<file path="src/rtl/drv_pkg.sv">
// Shared types and constants for the stream driver: operating modes, FSM states,
// s2cif packet width and a saturating counter helper.
package drv_pkg;

  typedef enum logic {
    DRV_STREAM,
    DRV_FREE
  } drv_mode_e;

  typedef enum logic [1:0] {
    FETCH,
    DRAIN,
    DONE,
    ERROR
  } drv_state_e;

  localparam int PKT_BITS  = 64;
  localparam int DRV_CNT_W = 32;
  localparam int DRV_RET_W = 32;

  function automatic logic [DRV_CNT_W-1:0] sat_inc(input logic [DRV_CNT_W-1:0] v);
    return (v == '1) ? v : v + DRV_CNT_W'(1);
  endfunction

endpackage

</file>
<file path="src/rtl/drv_stream_if.sv">
// s2cif bus between a driver channel and the C model: one call per cycle with a
// same-cycle response, a static setup result and an error report strobe.
interface drv_stream_if;
  import drv_pkg::*;

  logic                        call;
  logic [7:0]                  id;
  logic [7:0]                  fn;
  logic signed [DRV_RET_W-1:0] ret;
  logic [PKT_BITS-1:0]         data;
  logic signed [DRV_RET_W-1:0] setup_ret;
  logic                        report;
  logic signed [DRV_RET_W-1:0] report_ret;

  modport master (
    output call, id, fn, report, report_ret,
    input  ret, data, setup_ret
  );

  modport slave (
    input  call, id, fn, report, report_ret,
    output ret, data, setup_ret
  );

endinterface

</file>
<file path="src/rtl/drv_fifo.sv">
// Synchronous first-word-fall-through FIFO; rdata shows the head entry whenever
// the FIFO is non-empty. Push when full and pop when empty are ignored.
module drv_fifo #(
  parameter int WIDTH = 8,
  parameter int DEPTH = 4
) (
  input  logic                     clk,
  input  logic                     rst,
  input  logic                     push,
  input  logic [WIDTH-1:0]         wdata,
  input  logic                     pop,
  output logic [WIDTH-1:0]         rdata,
  output logic [$clog2(DEPTH):0]   count,
  output logic                     empty,
  output logic                     full
);

  localparam int AW = $clog2(DEPTH);
  localparam logic [AW:0] FULL_CNT = (AW+1)'(DEPTH);

  logic [WIDTH-1:0] mem [DEPTH];
  logic [AW-1:0]    wr_ptr, rd_ptr;
  logic [AW:0]      cnt;
  logic             do_push, do_pop;

  assign do_push = push && !full;
  assign do_pop  = pop && !empty;

  always_ff @(posedge clk) begin
    if (rst) begin
      wr_ptr <= '0;
      rd_ptr <= '0;
      cnt    <= '0;
    end else begin
      if (do_push) wr_ptr <= wr_ptr + AW'(1);
      if (do_pop)  rd_ptr <= rd_ptr + AW'(1);
      case ({do_push, do_pop})
        2'b10:   cnt <= cnt + (AW+1)'(1);
        2'b01:   cnt <= cnt - (AW+1)'(1);
        default: ;
      endcase
    end
  end

  // NOTE: storage is deliberately not reset; the pointers and count define which entries are live.
  always_ff @(posedge clk) begin
    if (do_push) mem[wr_ptr] <= wdata;
  end

  assign rdata = mem[rd_ptr];
  assign count = cnt;
  assign empty = (cnt == '0);
  assign full  = (cnt == FULL_CNT);

endmodule

</file>
<file path="src/rtl/drv_stream.sv">
// One driver channel: prefetches words from the C model over s2cif into a FIFO and
// presents them to the DUT input with valid/ready (or free-running), flagging last/done/err.
module drv_stream
  import drv_pkg::*;
#(
  parameter int        id    = 0,
  parameter int        FN    = 0,
  parameter int        WIDTH = 8,
  parameter int        DEPTH = 4,
  parameter drv_mode_e MODE  = DRV_STREAM
) (
  input  logic                 clk,
  input  logic                 rst,
  drv_stream_if.master         s2cif,
  output logic [WIDTH-1:0]     dout_data,
  output logic                 dout_valid,
  input  logic                 dout_ready,
  output logic                 dout_last,
  output logic                 done,
  output logic                 err,
  output logic [DRV_CNT_W-1:0] xfer_cnt
);

  localparam int CW = $clog2(DEPTH) + 1;

  drv_state_e       state, state_next;
  logic             eod;
  logic [CW-1:0]    count;
  logic             empty, full;
  logic [WIDTH-1:0] head;
  logic             setup_fail;
  logic             call, call_eod, call_err, push, pop;

  // The setup result is fixed for the whole simulation, so it is used directly.
  assign setup_fail = (s2cif.setup_ret != 0);

  drv_fifo #(.WIDTH(WIDTH), .DEPTH(DEPTH)) u_fifo (
    .clk   (clk),
    .rst   (rst),
    .push  (push),
    .wdata (s2cif.data[WIDTH-1:0]),
    .pop   (pop),
    .rdata (head),
    .count (count),
    .empty (empty),
    .full  (full)
  );

  // NOTE: clocked state uses non-blocking assignments so every register samples pre-edge values.
  always_ff @(posedge clk) begin
    if (rst) state <= setup_fail ? ERROR : FETCH;
    else     state <= state_next;
  end

  always_comb begin
    state_next = state;
    case (state)
      FETCH: begin
        if (setup_fail || call_err) state_next = ERROR;
        else if (call_eod)          state_next = DRAIN;
      end
      DRAIN: if (empty || (count == CW'(1) && pop)) state_next = DONE;
      default: ;
    endcase
  end

  // NOTE: every combinational output gets a default first so no path can infer a latch.
  always_comb begin
    call       = 1'b0;
    dout_valid = 1'b0;
    if (state == FETCH && !rst && !setup_fail && !full) call = 1'b1;
    if (!rst && !setup_fail && !empty && state != ERROR) dout_valid = 1'b1;
    call_eod  = call && (s2cif.ret < 0);
    call_err  = call && (s2cif.ret > 0);
    push      = call && (s2cif.ret == 0);
    pop       = dout_valid && (MODE == DRV_FREE || dout_ready);
    dout_data = dout_valid ? head : '0;
    // End-of-data returned by this cycle's call already marks a lone head word as last.
    dout_last = dout_valid && (count == CW'(1)) && (eod || call_eod);
    done      = !rst && (state == DONE);
    err       = setup_fail || (!rst && state == ERROR);
  end

  always_ff @(posedge clk) begin
    if (rst) begin
      eod      <= 1'b0;
      xfer_cnt <= '0;
    end else begin
      if (call_eod) eod      <= 1'b1;
      if (pop)      xfer_cnt <= sat_inc(xfer_cnt);
    end
  end

  assign s2cif.call       = call;
  assign s2cif.id         = 8'(id);
  assign s2cif.fn         = 8'(FN);
  assign s2cif.report     = call_err;
  assign s2cif.report_ret = s2cif.ret;

endmodule

</file>
<file path="src/flat_wrapper.sv">
// flat-port wrapper written by rule: the top's interface ports become plain ports
module drv_stream_flat import drv_pkg::*;
#(
  parameter int        id    = 0,
  parameter int        FN    = 0,
  parameter int        WIDTH = 8,
  parameter int        DEPTH = 4,
  parameter drv_mode_e MODE  = DRV_STREAM
)
  (clk, rst, dout_data, dout_valid, dout_ready, dout_last, done, err, xfer_cnt, s2cif_call, s2cif_id, s2cif_fn, s2cif_report, s2cif_report_ret, s2cif_ret, s2cif_data, s2cif_setup_ret);
  drv_stream_if s2cif_i ();
  input  logic clk;
  input  logic rst;
  output logic [WIDTH-1:0] dout_data;
  output logic dout_valid;
  input  logic dout_ready;
  output logic dout_last;
  output logic done;
  output logic err;
  output logic [DRV_CNT_W-1:0] xfer_cnt;
  output wire logic [$bits(s2cif_i.call)-1:0] s2cif_call;
  output wire logic [$bits(s2cif_i.id)-1:0] s2cif_id;
  output wire logic [$bits(s2cif_i.fn)-1:0] s2cif_fn;
  output wire logic [$bits(s2cif_i.report)-1:0] s2cif_report;
  output wire logic [$bits(s2cif_i.report_ret)-1:0] s2cif_report_ret;
  input wire logic [$bits(s2cif_i.ret)-1:0] s2cif_ret;
  input wire logic [$bits(s2cif_i.data)-1:0] s2cif_data;
  input wire logic [$bits(s2cif_i.setup_ret)-1:0] s2cif_setup_ret;
  assign s2cif_call = s2cif_i.call;
  assign s2cif_id = s2cif_i.id;
  assign s2cif_fn = s2cif_i.fn;
  assign s2cif_report = s2cif_i.report;
  assign s2cif_report_ret = s2cif_i.report_ret;
  assign s2cif_i.ret = s2cif_ret;
  assign s2cif_i.data = s2cif_data;
  assign s2cif_i.setup_ret = s2cif_setup_ret;
  drv_stream #(.id(id), .FN(FN), .WIDTH(WIDTH), .DEPTH(DEPTH), .MODE(MODE)) u_core (.clk(clk), .rst(rst), .s2cif(s2cif_i), .dout_data(dout_data), .dout_valid(dout_valid), .dout_ready(dout_ready), .dout_last(dout_last), .done(done), .err(err), .xfer_cnt(xfer_cnt));
endmodule
</file>
<file path="config.mk">
export PLATFORM = ihp-sg13g2
export DESIGN_NAME = drv_stream_flat
export DESIGN_NICKNAME = d
export VERILOG_FILES = /design/src/rtl/drv_pkg.sv /design/src/rtl/drv_stream_if.sv /design/src/rtl/drv_fifo.sv /design/src/rtl/drv_stream.sv /design/src/flat_wrapper.sv
export SDC_FILE = /design/constraint.sdc
export NUM_CORES = 1
export LEC_CHECK = 0
export BUFFER_PORTS_ARGS = -buffer_cell sg13g2_buf_2
export CAP_MARGIN = 10
export CORE_AREA = 18 18 152 155
export CTS_CLUSTER_DIAMETER = 30
export DETAILED_ROUTE_END_ITERATION = 10
export DIE_AREA = 0 0 170 173
export PLACE_DENSITY_LB_ADDON = 0.15
export SLEW_MARGIN = 20
export SYNTH_ARGS = -nofsm -noshare
export SYNTH_HDL_FRONTEND = slang
export SYNTH_SLANG_ARGS = --single-unit
</file>
<file path="constraint.sdc">
create_clock -name clk -period 1.3 [get_ports clk]
set_input_delay 0.13 -clock clk [delete_from_list [all_inputs] [get_ports clk]]
set_output_delay 0.13 -clock clk [all_outputs]
set_load 0.02 [all_outputs]
</file>
# Word level (Yosys, flattened, before mapping)
# Memories as Yosys holds them, arrays and structs flattened. A register that Yosys moved wholly into a read port is not among the register bits.
# Index checks and enable logic that the tools add are counted.
[totals]
out_inout_bits = 94
mem_bits_rw = 32
word_cells = 73
register_bits = 42
inputBits = 131
mem_count = 1
[op_classes]
n_bitwise = 1
n_reduce_logical = 33
n_mux = 14
n_eq_ne = 11
addsub = 5
n_lt_le_gt_ge = 2
[memory_table]
columns = ["memory", "depth", "width", "read_ports", "rd_clocked_by_memory_dff", "wr", "line_no", "rtl"]
rows = [
  ["u_core.u_fifo.mem", 4, 8, 1, 1, 1, "drv_fifo.sv:21", "logic [WIDTH-1:0] mem [DEPTH];"],
]
[op_table]
columns = ["cell", "count"]
rows = [
  ["adder 32 x 1 -> 32 bit (second input constant)", 1],
  ["== test 32 bit (second input constant)", 1],
  ["greater-than comparator 32 x 1 -> 1 bit (second input constant)", 1],
  ["logical NOT 32 bit", 1],
  ["< comparator 32 x 1 -> 1 bit (second input constant)", 1],
  ["nonzero test 32 bit", 1],
  ["logical AND 1 bit", 17],
  ["2-to-1 mux 2 bit", 7],
  ["2-to-1 mux 8 bit", 1],
  ["== test 2 bit (second input constant)", 3],
  ["one-hot mux 3 bit (2 select lines)", 1],
  ["adder 2 x 1 -> 2 bit (second input constant)", 2],
  ["== test 2 x 1 -> 1 bit (second input constant)", 2],
  ["logical NOT 1 bit", 4],
  ["logical OR 1 bit", 4],
  ["2-to-1 mux 1 bit", 4],
  ["inequality test 4 x 2 -> 1 bit (second input constant)", 1],
  ["one-hot mux 2 bit (2 select lines)", 1],
  ["adder 3 x 1 -> 3 bit (second input constant)", 1],
  ["== test 3 x 1 -> 1 bit (second input constant)", 1],
  ["== test 3 bit (second input constant)", 1],
  ["logical NOT 3 bit", 1],
  ["inequality test 3 x 2 -> 1 bit (second input constant)", 1],
  ["AND reduction 3 bit", 1],
  ["other kinds (7)", 7],
]

# Longest topological paths before layout
# Gate-level depths: netlist (run 1).
[logic_depth]
depth_word = 12
depth_mapped = 9
depth_no_buf = 6

# By module
# Synthesis (run 1) repeated with hierarchy kept, for this count alone.
[unflattened]
cells_unflattened = 452
area_unflattened_um2 = 7865.4
[modules_own_cells]
columns = ["mod", "seq_area_each_um2", "n_inst", "cells_each", "area_each_um2"]
rows = [
  ["drv_stream", 1714.6, 1, 317, 4405.4],
  ["drv_fifo", 2008.5, 1, 135, 3460.1],
]

# Worst setup path after synthesis (run 1)
# Ideal clock, no wire load.
[synth_timing]
path_type = "input to register"
startpoint = "input s2cif_setup_ret[13]"
endpoint = "memory u_core.u_fifo.mem[1][0]"
t_required_ns = 1.182
arrival_ns = 1.408
path_buffers = 3
path_stages = 9
setup_time_ns = 0.118
path_slack_ns = -0.226
cell_sequence = "nor4_2 -> nand4_1 -> buf_2 -> nor4_2 -> and2_1 -> buf_8 -> nand3b_1 -> buf_4 -> mux2_1"
[synth_between]
elab_chain_cells = 9
[synth_rtl]
columns = ["element", "line_no", "rtl"]
rows = [
  ["start, declared", "flat_wrapper.sv:28", "input wire logic [$bits(s2cif_i.setup_ret)-1:0] s2cif_setup_ret;"],
  ["nonzero test 32 bit", "drv_stream.sv:35", "assign setup_fail = (s2cif.setup_ret != 0);"],
  ["logical NOT 1 bit", "drv_stream.sv:71", "if (state == FETCH && !rst && !setup_fail && !full) call = 1'b1;"],
  ["logical AND 1 bit (2 in a row)", "drv_stream.sv:71", ""],
  ["2-to-1 mux 1 bit", "drv_stream.sv:71", ""],
  ["via s2cif_call", "flat_wrapper.sv:21", "output wire logic [$bits(s2cif_i.call)-1:0] s2cif_call;"],
  ["logical AND 1 bit", "drv_stream.sv:75", "push = call && (s2cif.ret == 0);"],
  ["logical AND 1 bit", "drv_fifo.sv:26", "assign do_push = push && !full;"],
  ["2-to-1 mux 1 bit", "drv_fifo.sv:47", "if (do_push) mem[wr_ptr] <= wdata;"],
  ["2-to-1 mux 1 bit (not written as such)", "drv_fifo.sv:47", ""],
  ["end, declared", "drv_fifo.sv:21", ""],
]
# The timed path passes the listed nets, and every way through them passes these cells.

# Worst setup path in the final report (run 1)
[layout_timing]
startpoint = "register u_core.xfer_cnt[0]"
endpoint = "register u_core.xfer_cnt[27]"
[layout_between]
elab_chain_cells = 3
word_cells_on_any_way = 4
cone_classes = "add/sub: 1; eq/ne: 1; bitwise: 1; reduce/logical: 1"
[layout_rtl]
columns = ["element", "line_no", "rtl"]
rows = [
  ["start, declared", "drv_stream.sv:21", "output logic [DRV_CNT_W-1:0] xfer_cnt"],
  ["start signal, assigned", "drv_stream.sv:90", "if (pop) xfer_cnt <= sat_inc(xfer_cnt);"],
  ["branches (longest 3 deep; another with adder 32 x 1 -> 32 bit)", "-", ""],
]
# Several ways; the timed one is not identified.
# A chain may end at the register's enable or synchronous reset.

==> results of run 1 <==
[through the flow]
step / utilization, % / hold slack (ns)
floorplan: - / 0.261
global placement: 57.1 / 0.308
detailed placement: 57.1 / 0.310
CTS: 63.2 / 0.00267
global route: 65.7 / 0.129
finish: 65.7 / 0.139
[worst max-delay path by stage]
stage,from,end,slack [ns],cells after the start
after global routing,u_core.xfer_cnt[9]$_SDFFE_PP0P_,u_core.xfer_cnt[20]$_SDFFE_PP0P_,-0.26,9
after CTS,u_core.xfer_cnt[0]$_SDFFE_PP0P_,u_core.xfer_cnt[27]$_SDFFE_PP0P_,-0.14,9
after floorplan,s2cif_setup_ret[12],u_core.u_fifo.mem[1][0]$_DFFE_PP_,-0.22,9
after global placement,s2cif_setup_ret[12],u_core.xfer_cnt[27]$_SDFFE_PP0P_,-0.28,11
final,u_core.xfer_cnt[0]$_SDFFE_PP0P_,u_core.xfer_cnt[27]$_SDFFE_PP0P_,-0.17,9
after detailed placement,s2cif_setup_ret[11],u_core.xfer_cnt[27]$_SDFFE_PP0P_,-0.29,10
[layer usage]
layer   routed length (um)  vias to the layer above
Metal3                8110                       51
Metal2                9840                     1764
Metal1                   -                     2188
Metal4                 300                        0
Metal5                   0                        -
[cell type report]
type,count,area (um2)
tie cells,92,668
fillers,900,6240
clock inverters,4,21.8
repair buffers,328,3360
inverters,17,94.3
flip-flops and latches,76,3760
clock buffers,28,472
multi-input cells,267,3550
[kinds of logic after synthesis]
family,Yosys count,share of synthesized area [%]
and+or+nand+nor,167,21.5
buffers and inverters,90,8.92
DFF,76,48.3
muxes,47,13.1
AOI/OAI and AO/OA,32,4.00
xor gates and xnor gates,21,3.95
other,2,0.188
[synth_stat cells (7+ instances only)]
master / count
sg13g2_or3_1: 8
sg13g2_nand2_1: 16
sg13g2_nand4_1: 11
sg13g2_nor4_2: 10
sg13g2_buf_1: 60
sg13g2_nor2_1: 43
sg13g2_nand3_1: 14
sg13g2_o21ai_1: 13
sg13g2_buf_2: 7
sg13g2_inv_1: 17
sg13g2_nor4_1: 19
sg13g2_mux2_1: 39
sg13g2_and2_1: 13
sg13g2_mux4_1: 8
sg13g2_a21oi_1: 15
sg13g2_dfrbpq_1: 76
sg13g2_xnor2_1: 17
sg13g2_nor3_1: 12
[sequential cells by signal, indices dropped and copies added, names as in the netlist, named ones only]
name	flops
u_core.xfer_cnt	32
u_core.u_fifo.count	3
u_core.state	2
u_core.u_fifo.mem	32
u_core.u_fifo.rd_ptr	2
u_core.eod	1
u_core.u_fifo.wr_ptr	2
[critical path: stages, from the launching register on]
cell             delay (ns)
sg13g2_dfrbpq_2        0.19
sg13g2_nand4_1         0.15
sg13g2_or4_1           0.25
sg13g2_buf_2           0.12
sg13g2_nor3_2          0.08
sg13g2_nand3b_1        0.14
sg13g2_buf_8           0.12
sg13g2_buf_8           0.08
sg13g2_or3_1           0.15
sg13g2_a21oi_2         0.07
[power by group through the flow]
stage | Sequential (uW) | Clock, uW | Combinational [uW]
3_5_place_dp | 3190 | 0 | 249
3_3_place_gp | 3190 | 0 | 245
5_1_grt | 3150 | 1840 | 309
2_1_floorplan | 3190 | 0 | 121
6_report | 3150 | 1690 | 285
4_1_cts | 3150 | 1720 | 268
[repair_timing]
| item | CTS | global route |
|---|---|---|
| endpoints found under the hold margin | 11 | 9 |
| hold buffers | 6 | 3 |
| setup buffers | 37 | 19 |
| endpoints found under the setup margin | 44 | 82 |
| pin swaps | 17 | 22 |
| gates resized for setup | 41 | 42 |
==> results_tabular.tex, run 1 <==
\begin{tabular}{lr}
\hline
Metric & Value \\
\hline
\multicolumn{2}{l}{\textbf{Cells and area}} \\
\quad Highest-count cells in the layout ignoring fill and taps & sg13g2\_buf\_2, sg13g2\_buf\_1, sg13g2\_tiehi, sg13g2\_dfrbpq\_1, sg13g2\_buf\_8 \\
\quad Fraction of layout cells with a size suffix above 1 & 34.2\% \\
\quad Count of inserted antenna diode cells & 0 \\
\quad P\&R area growth vs syn & 54.6\% \\
\quad Non-Filler Cell Area, Final & 11,900 um2 \\
\quad Most frequent standard cell in the layout excluding fill and tap cells & sg13g2\_buf\_2 \\
\quad Number of nets in the layout & 930 \\
\quad Final cell count without fillers & 812 \\
\multicolumn{2}{l}{\textbf{Timing}} \\
\quad Worst setup skew after layout & 0.00438 ns \\
\quad Crit path time final & 1.47 ns \\
\quad Final-report hold violation count & 0 \\
\quad Crit path setup slack, layout & -0.169 ns \\
\quad Final setup fails & 45 \\
\quad Slew Viols, Final & 0 \\
\quad Number of max-fanout violations in the final report & 1 \\
\quad Achievable frequency & 0.681 GHz \\
\quad Tightest Pin Transition & 0.272 ns \\
\quad Final critical-path share of the clock period & 113\% \\
\quad Max-slew headroom at the worst pin & 89.1\% \\
\quad Summed negative setup slack over all endpoints & -4.12 ns \\
\quad Unrepaired setup endpoints after global routing & yes \\
\multicolumn{2}{l}{\textbf{Synth}} \\
\quad Top-area cell type share of the netlist area & 48.3\% \\
\quad Ranking of synthesized cells by area & sg13g2\_dfrbpq\_1, sg13g2\_mux2\_1, sg13g2\_buf\_1, sg13g2\_nor2\_1, sg13g2\_mux4\_1 \\
\quad Synthesized cell area & 7710 um2 \\
\quad Synthesized area per cell & 17.7 um2 \\
\quad Share of the yosys chip area belonging to registers & 48.3\% \\
\quad Number of distinct library cells after synthesis & 32 \\
\quad Primary flip-flop cell chosen by synthesis mapping & sg13g2\_dfrbpq\_1 \\
\quad Yosys warning total & 1 \\
\quad \#FFs+latches synth & 76 \\
\quad Post-synth top area cell & sg13g2\_dfrbpq\_1 \\
\quad Synth Instances & 435 \\
\multicolumn{2}{l}{\textbf{Floorplan}} \\
\quad Ports placed on the boundary & 225 \\
\quad Std cell rows & 36 \\
\quad Die Ht & 173 um \\
\quad Starting density of the core & 42.5\% \\
\quad Die W & 170 um \\
\quad \# Taps & 0 \\
\quad Core area & 18,200 um2 \\
\quad Area of the die & 29,400 um2 \\
\multicolumn{2}{l}{\textbf{Power}} \\
\quad Max VDD drop & 7680 uV \\
\quad Sw Ratio & 15.9\% \\
\quad Overall Power & 5130 uW \\
\quad Share of power burned in the clock network & 32.9\% \\
\quad Leakage power summed over all cells & 0.474 uW \\
\quad Power Density & 430 nW/um2 \\
\quad Fraction of power consumed by sequential logic & 61.5\% \\
\quad Power dissipated by switching net loads & 814 uW \\
\quad Portion of total power attributed to combinational logic & 5.6\% \\
\quad Power Internal & 4310 uW \\
\multicolumn{2}{l}{\textbf{Placed design}} \\
\quad Detailed placement HPWL & 14,000 um \\
\quad I/O Buffers & 152 \\
\quad Area after detailed placement & 10,400 um2 \\
\quad Number of placed instances with taps included & 731 \\
\quad Final Wtd Congestion & 0.493 \\
\quad Placement-stage worst setup slack & -0.292 ns \\
\multicolumn{2}{l}{\textbf{CTS}} \\
\quad Count of clock tree sinks & 76 \\
\quad CTS tree & built \\
\quad Number of buffers inserted during clock tree synthesis & 17 \\
\quad Clk slew on worst S/H paths & 0.04 ns \\
\quad Clock Latency Late Sink & 0.33 ns \\
\quad Master cell of the clock root buffer & sg13g2\_buf\_4 \\
\quad Total number of H-tree levels & 4 \\
\quad Maximum buffer depth of the clock tree & 2 \\
\multicolumn{2}{l}{\textbf{Setup path}} \\
\quad Critical path data required time & 1.51 ns \\
\quad Arrival time reported for the critical path endpoint & 1.68 ns \\
\quad Startpoint-to-endpoint class of the critical path & reg -> reg \\
\quad Reg-to-reg startpoint & u\_core.xfer\_cnt[0]\$\_SDFFE\_PP0P\_ \\
\quad Worst reg2reg setup slack & -0.17 ns \\
\quad Length in cells of the worst reg-to-reg path & 9 \\
\quad Worst-path fanout max & 7 \\
\quad Kind of start point of the critical path & register \\
\quad Critical R2R Capture & u\_core.xfer\_cnt[27]\$\_SDFFE\_PP0P\_ \\
\quad Kind of end point of the critical path & register \\
\multicolumn{2}{l}{\textbf{GRT}} \\
\quad Metal4 usage & 0.121\% \\
\quad Total Routing Usage GR & 7.99\% \\
\quad Largest net degree at the start of global routing & 17 \\
\quad Wire length of the first global-routing pass & 27,000 um \\
\quad Grt Metal2 use & 19.8\% \\
\quad Metal3 Use GR & 12.7\% \\
\quad Global route hottest layer & Metal2 \\
\quad Global-route congestion overflow total & 0 \\
\quad Initial antenna violation count & 0 \\
\quad Via count of the first global-routing pass & 4,088 \\
\multicolumn{2}{l}{\textbf{Detailed routing}} \\
\quad Total length of routed wires & 18,300 um \\
\quad DR pass1 iterations & 4 \\
\quad Average vias per placed instance & 4.93 \\
\quad Number of DRC violations after detailed-routing iteration 0 & 178 \\
\quad Count of nets left with antenna violations after detail routing & 0 \\
\quad Detailed-route wire length per cell & 22.5 um \\
\quad Total DRC errors in the routed layout & 0 \\
\quad Via count of the routed design & 4,003 \\
\multicolumn{2}{l}{\textbf{Run status}} \\
\quad Failing checks & max-fanout violations, negative setup slack \\
\quad Run status & complete, but fails checks \\
\multicolumn{2}{l}{\textbf{Hold path}} \\
\quad Worst hold path depth & 3 \\
\quad Worst min-delay path endpoint & u\_core.u\_fifo.count[2]\$\_SDFFE\_PP0P\_ \\
\quad Min-delay src & rst \\
\quad Hold crit path type & in -> reg \\
\multicolumn{2}{l}{\textbf{Flow run}} \\
\quad Max-cap check violation count & 0 \\
\hline
\end{tabular}
(Power assumes the default switching activity.)
==> inputs of run 2 (changes only) <==
--- a/config.mk
+++ b/config.mk
@@ -7,10 +7,10 @@
 export LEC_CHECK = 0
 export BUFFER_PORTS_ARGS = -buffer_cell sg13g2_buf_2
 export CAP_MARGIN = 10
-export CORE_AREA = 18 18 152 155
+export CORE_AREA = 18 18 141 144
 export CTS_CLUSTER_DIAMETER = 30
 export DETAILED_ROUTE_END_ITERATION = 10
-export DIE_AREA = 0 0 170 173
+export DIE_AREA = 0 0 159 162
 export PLACE_DENSITY_LB_ADDON = 0.15
 export SLEW_MARGIN = 20
 export SYNTH_ARGS = -nofsm -noshare
==> constraint.sdc (replaced) <==
create_clock -name clk -period 1.7 [get_ports clk]
set_input_delay 0.17 -clock clk [delete_from_list [all_inputs] [get_ports clk]]
set_output_delay 0.17 -clock clk [all_outputs]
set_load 0.02 [all_outputs]
==> run 2 against run 1 <==
  * The flow finishes with violations (max-fanout violations)
  * Cell area decreased by 17%
  * Routed wire length down 13%
  * Non-clock buffer count shrank 136
  * Count of clock-buffer cells in the layout fell by 11
  * First-iteration DRC count up 11%
  * Register-to-register slack better by 0.30 ns
  * Largest power group unchanged
  * Largest cell class unchanged
  * Worst setup slack gained 0.30 ns
  * Clock power down 30%
  * Worst hold slack worse by 0.12 ns
==> results_tabular.tex, run 2 (synthesis gave the netlist of run 1 again) <==
\begin{tabular}{lr}
\hline
Metric & Value \\
\hline
\multicolumn{2}{l}{\textbf{Setup path}} \\
\quad Slowest cell on the critical path & sg13g2\_dfrbpq\_1 \\
\quad Arrival time reported for the critical path endpoint & 1.78 ns (+0.10 ns) \\
\quad Buf+Inv Stages, Crit Path & 3 (unchanged) \\
\quad Most Frequent Cell on Critical Path & sg13g2\_buf\_2 \\
\quad Kind of end point of the critical path & register \\
\quad Worst-path fanout max & 8 (+1) \\
\quad Crit path max-delay family & simple AND/OR/NAND/NOR gates \\
\quad Critical path data required time & 1.91 ns (+0.40 ns) \\
\quad Critical path cell sequence & nand4\_1, buf\_2, or4\_1, nor4\_2, buf\_2, buf\_2, nor3\_1, nor3\_1, a21o\_1 \\
\quad Worst reg2reg setup slack & 0.13 ns (+0.30 ns) \\
\quad Kind of start point of the critical path & register \\
\quad Startpoint-to-endpoint class of the critical path & reg -> reg \\
\quad CP peak stage delay & 0.24 ns (about the same) \\
\multicolumn{2}{l}{\textbf{Run status}} \\
\quad Run status & complete, but fails checks \\
\quad Failing checks & max-fanout violations \\
\multicolumn{2}{l}{\textbf{Cells and area}} \\
\quad Highest-count cells in the layout ignoring fill and taps & sg13g2\_buf\_2, sg13g2\_dfrbpq\_1, sg13g2\_tiehi, sg13g2\_nor2\_1, sg13g2\_mux2\_1 \\
\quad Count of inserted antenna diode cells & 0 (unchanged) \\
\quad Number of filler instances in the final layout & 779 (-13\%) \\
\quad P\&R area growth vs syn & 28.2\% \\
\quad Number of nets in the layout & 794 (-15\%) \\
\quad Fraction of layout cells with a size suffix above 1 & 28.7\% (-5.5 points) \\
\quad Most frequent standard cell in the layout excluding fill and tap cells & sg13g2\_buf\_2 \\
\quad Non-Filler Cell Area, Final & 9880 um2 (-17\%) \\
\multicolumn{2}{l}{\textbf{CTS}} \\
\quad Clk slew on worst S/H paths & 0.03 ns (about the same) \\
\quad Clock Latency Late Sink & 0.33 ns (about the same) \\
\quad Master cell of the clock root buffer & sg13g2\_buf\_4 \\
\quad Number of buffers inserted during clock tree synthesis & 17 (unchanged) \\
\quad CTS tree & built \\
\quad Count of clock tree sinks & 76 (unchanged) \\
\quad Total number of H-tree levels & 4 (unchanged) \\
\quad Maximum buffer depth of the clock tree & 2 (unchanged) \\
\multicolumn{2}{l}{\textbf{GRT}} \\
\quad Wire length of the first global-routing pass & 25,000 um (-7.4\%) \\
\quad Via count of the first global-routing pass & 3,640 (-11\%) \\
\quad Total Routing Usage GR & 8.48\% (+0.49 points) \\
\quad Largest net degree at the start of global routing & 17 (unchanged) \\
\quad Global-route congestion overflow total & 0 (unchanged) \\
\quad Metal4 usage & 0\% (-0.12 points) \\
\quad Initial antenna violation count & 0 (unchanged) \\
\quad Metal3 Use GR & 13.4\% (+0.66 points) \\
\quad Grt Metal2 use & 21.6\% (+1.8 points) \\
\quad Global route hottest layer & Metal2 \\
\multicolumn{2}{l}{\textbf{Detailed routing}} \\
\quad Total length of routed wires & 15,900 um (-13\%) \\
\quad Detailed-route wire length per cell & 23.9 um (+6.5\%) \\
\quad Total routed wire length on the Metal2 layer & 8480 um (-14\%) \\
\quad Average vias per placed instance & 5.21 (+5.7\%) \\
\quad Total Metal4 wirelength after detailed routing & 174 um (-42\%) \\
\quad Number of DRC violations after detailed-routing iteration 0 & 197 (+11\%) \\
\quad DR pass1 iterations & 4 (unchanged) \\
\quad Count of nets left with antenna violations after detail routing & 0 (unchanged) \\
\quad Via count of the routed design & 3,466 (-13\%) \\
\quad Routed wl Metal3 & 7260 um (-10\%) \\
\quad Total DRC errors in the routed layout & 0 (unchanged) \\
\multicolumn{2}{l}{\textbf{Placed design}} \\
\quad Detailed placement HPWL & 13,200 um (-5.4\%) \\
\quad Final Wtd Congestion & 0.625 (+27\%) \\
\quad Area after detailed placement & 9440 um2 (-8.8\%) \\
\quad I/O Buffers & 152 (unchanged) \\
\multicolumn{2}{l}{\textbf{Timing}} \\
\quad Worst setup skew after layout & 0.00450 ns (+0.000117 ns) \\
\quad Final setup fails & 0 (-100\%) \\
\quad Final critical-path share of the clock period & 92.2\% (-21 points) \\
\quad Achievable frequency & 0.638 GHz (-6.2\%) \\
\quad Crit path time final & 1.57 ns (+0.0976 ns) \\
\quad Number of max-fanout violations in the final report & 1 (unchanged) \\
\quad Final-report hold violation count & 0 (unchanged) \\
\quad Slew Viols, Final & 0 (unchanged) \\
\quad Unrepaired setup endpoints after global routing & no \\
\quad Post-Route Hold Slack & 0.0217 ns (-0.117 ns) \\
\quad Summed negative setup slack over all endpoints & 0 ns (+4.12 ns) \\
\quad Tightest Pin Transition & 0.414 ns (+0.141 ns) \\
\quad Max-slew headroom at the worst pin & 83.5\% (-5.6 points) \\
\multicolumn{2}{l}{\textbf{Floorplan}} \\
\quad Ports placed on the boundary & 225 (unchanged) \\
\quad Die Ht & 162 um (-6.4\%) \\
\quad Die W & 159 um (-6.5\%) \\
\quad Area of the die & 25,800 um2 (-12\%) \\
\quad \# Taps & 0 (unchanged) \\
\quad Std cell rows & 33 (-8.3\%) \\
\quad Starting density of the core & 50.5\% (+8.0 points) \\
\quad Core area & 15,300 um2 (-16\%) \\
\multicolumn{2}{l}{\textbf{Power}} \\
\quad Max VDD drop & 5860 uV (-24\%) \\
\quad Power Density & 382 nW/um2 (-11\%) \\
\quad Leakage power summed over all cells & 0.386 uW (-19\%) \\
\multicolumn{2}{l}{\textbf{Flow run}} \\
\quad Max-cap check violation count & 0 (unchanged) \\
\multicolumn{2}{l}{\textbf{Hold path}} \\
\quad Hold crit path type & in -> reg \\
\hline
\end{tabular}
## run 2: where the power goes
group | switching [uW] | internal, uW
logic | 113 | 68.7
clock network | 471 | 715
registers | 0.0000000278 | 2410
total | 584 | 3190
## run 2: final cells by class
cell class	instances	area, um2	area share (%)
multi-input combinational	267	3290	33.3
clock buffer	17	392	3.96
timing repair buffer	192	1700	17.2
clock inverter	4	21.8	0.220
sequential	76	3720	37.7
tie	92	668	6.75
inverter	17	92.5	0.936
## run 2: stage by stage
step	instances	setup slack, ns	utilization [%]	total power (uW)
global route	665	0.0154	64.7	3890
CTS	662	0.0801	64.6	3810
detailed placement	641	0.0241	61.9	2610
global placement	641	0.0362	61.9	2610
finish	665	0.133	64.7	3780
floorplan	525	0.134	-	2530
## run 2: metal layers
| layer | share of wire, % | vias up |
|---|---|---|
| Metal1 | - | 1902 |
| Metal2 | 53 | 1524 |
| Metal3 | 46 | 38 |
| Metal4 | 1.1 | 2 |
| Metal5 | 0.038 | - |
## run 2: worst paths after layout
check | from | to | depth (start not counted)
setup / recovery | u_core.xfer_cnt[17]$_SDFFE_PP0P_ | u_core.xfer_cnt[5]$_SDFFE_PP0P_ | 9
hold / removal | rst | u_core.eod$_SDFFE_PP0P_ | 2
setup reg to reg | u_core.xfer_cnt[17]$_SDFFE_PP0P_ | u_core.xfer_cnt[5]$_SDFFE_PP0P_ | 9
hold reg to reg | u_core.eod$_SDFFE_PP0P_ | u_core.eod$_SDFFE_PP0P_ | 2
## run 2: what timing repair did
item	4_1_cts	5_1_grt
hold buffers	0	0
resized for setup	0	2
endpoints found under the setup margin	0	4
setup buffers	0	3
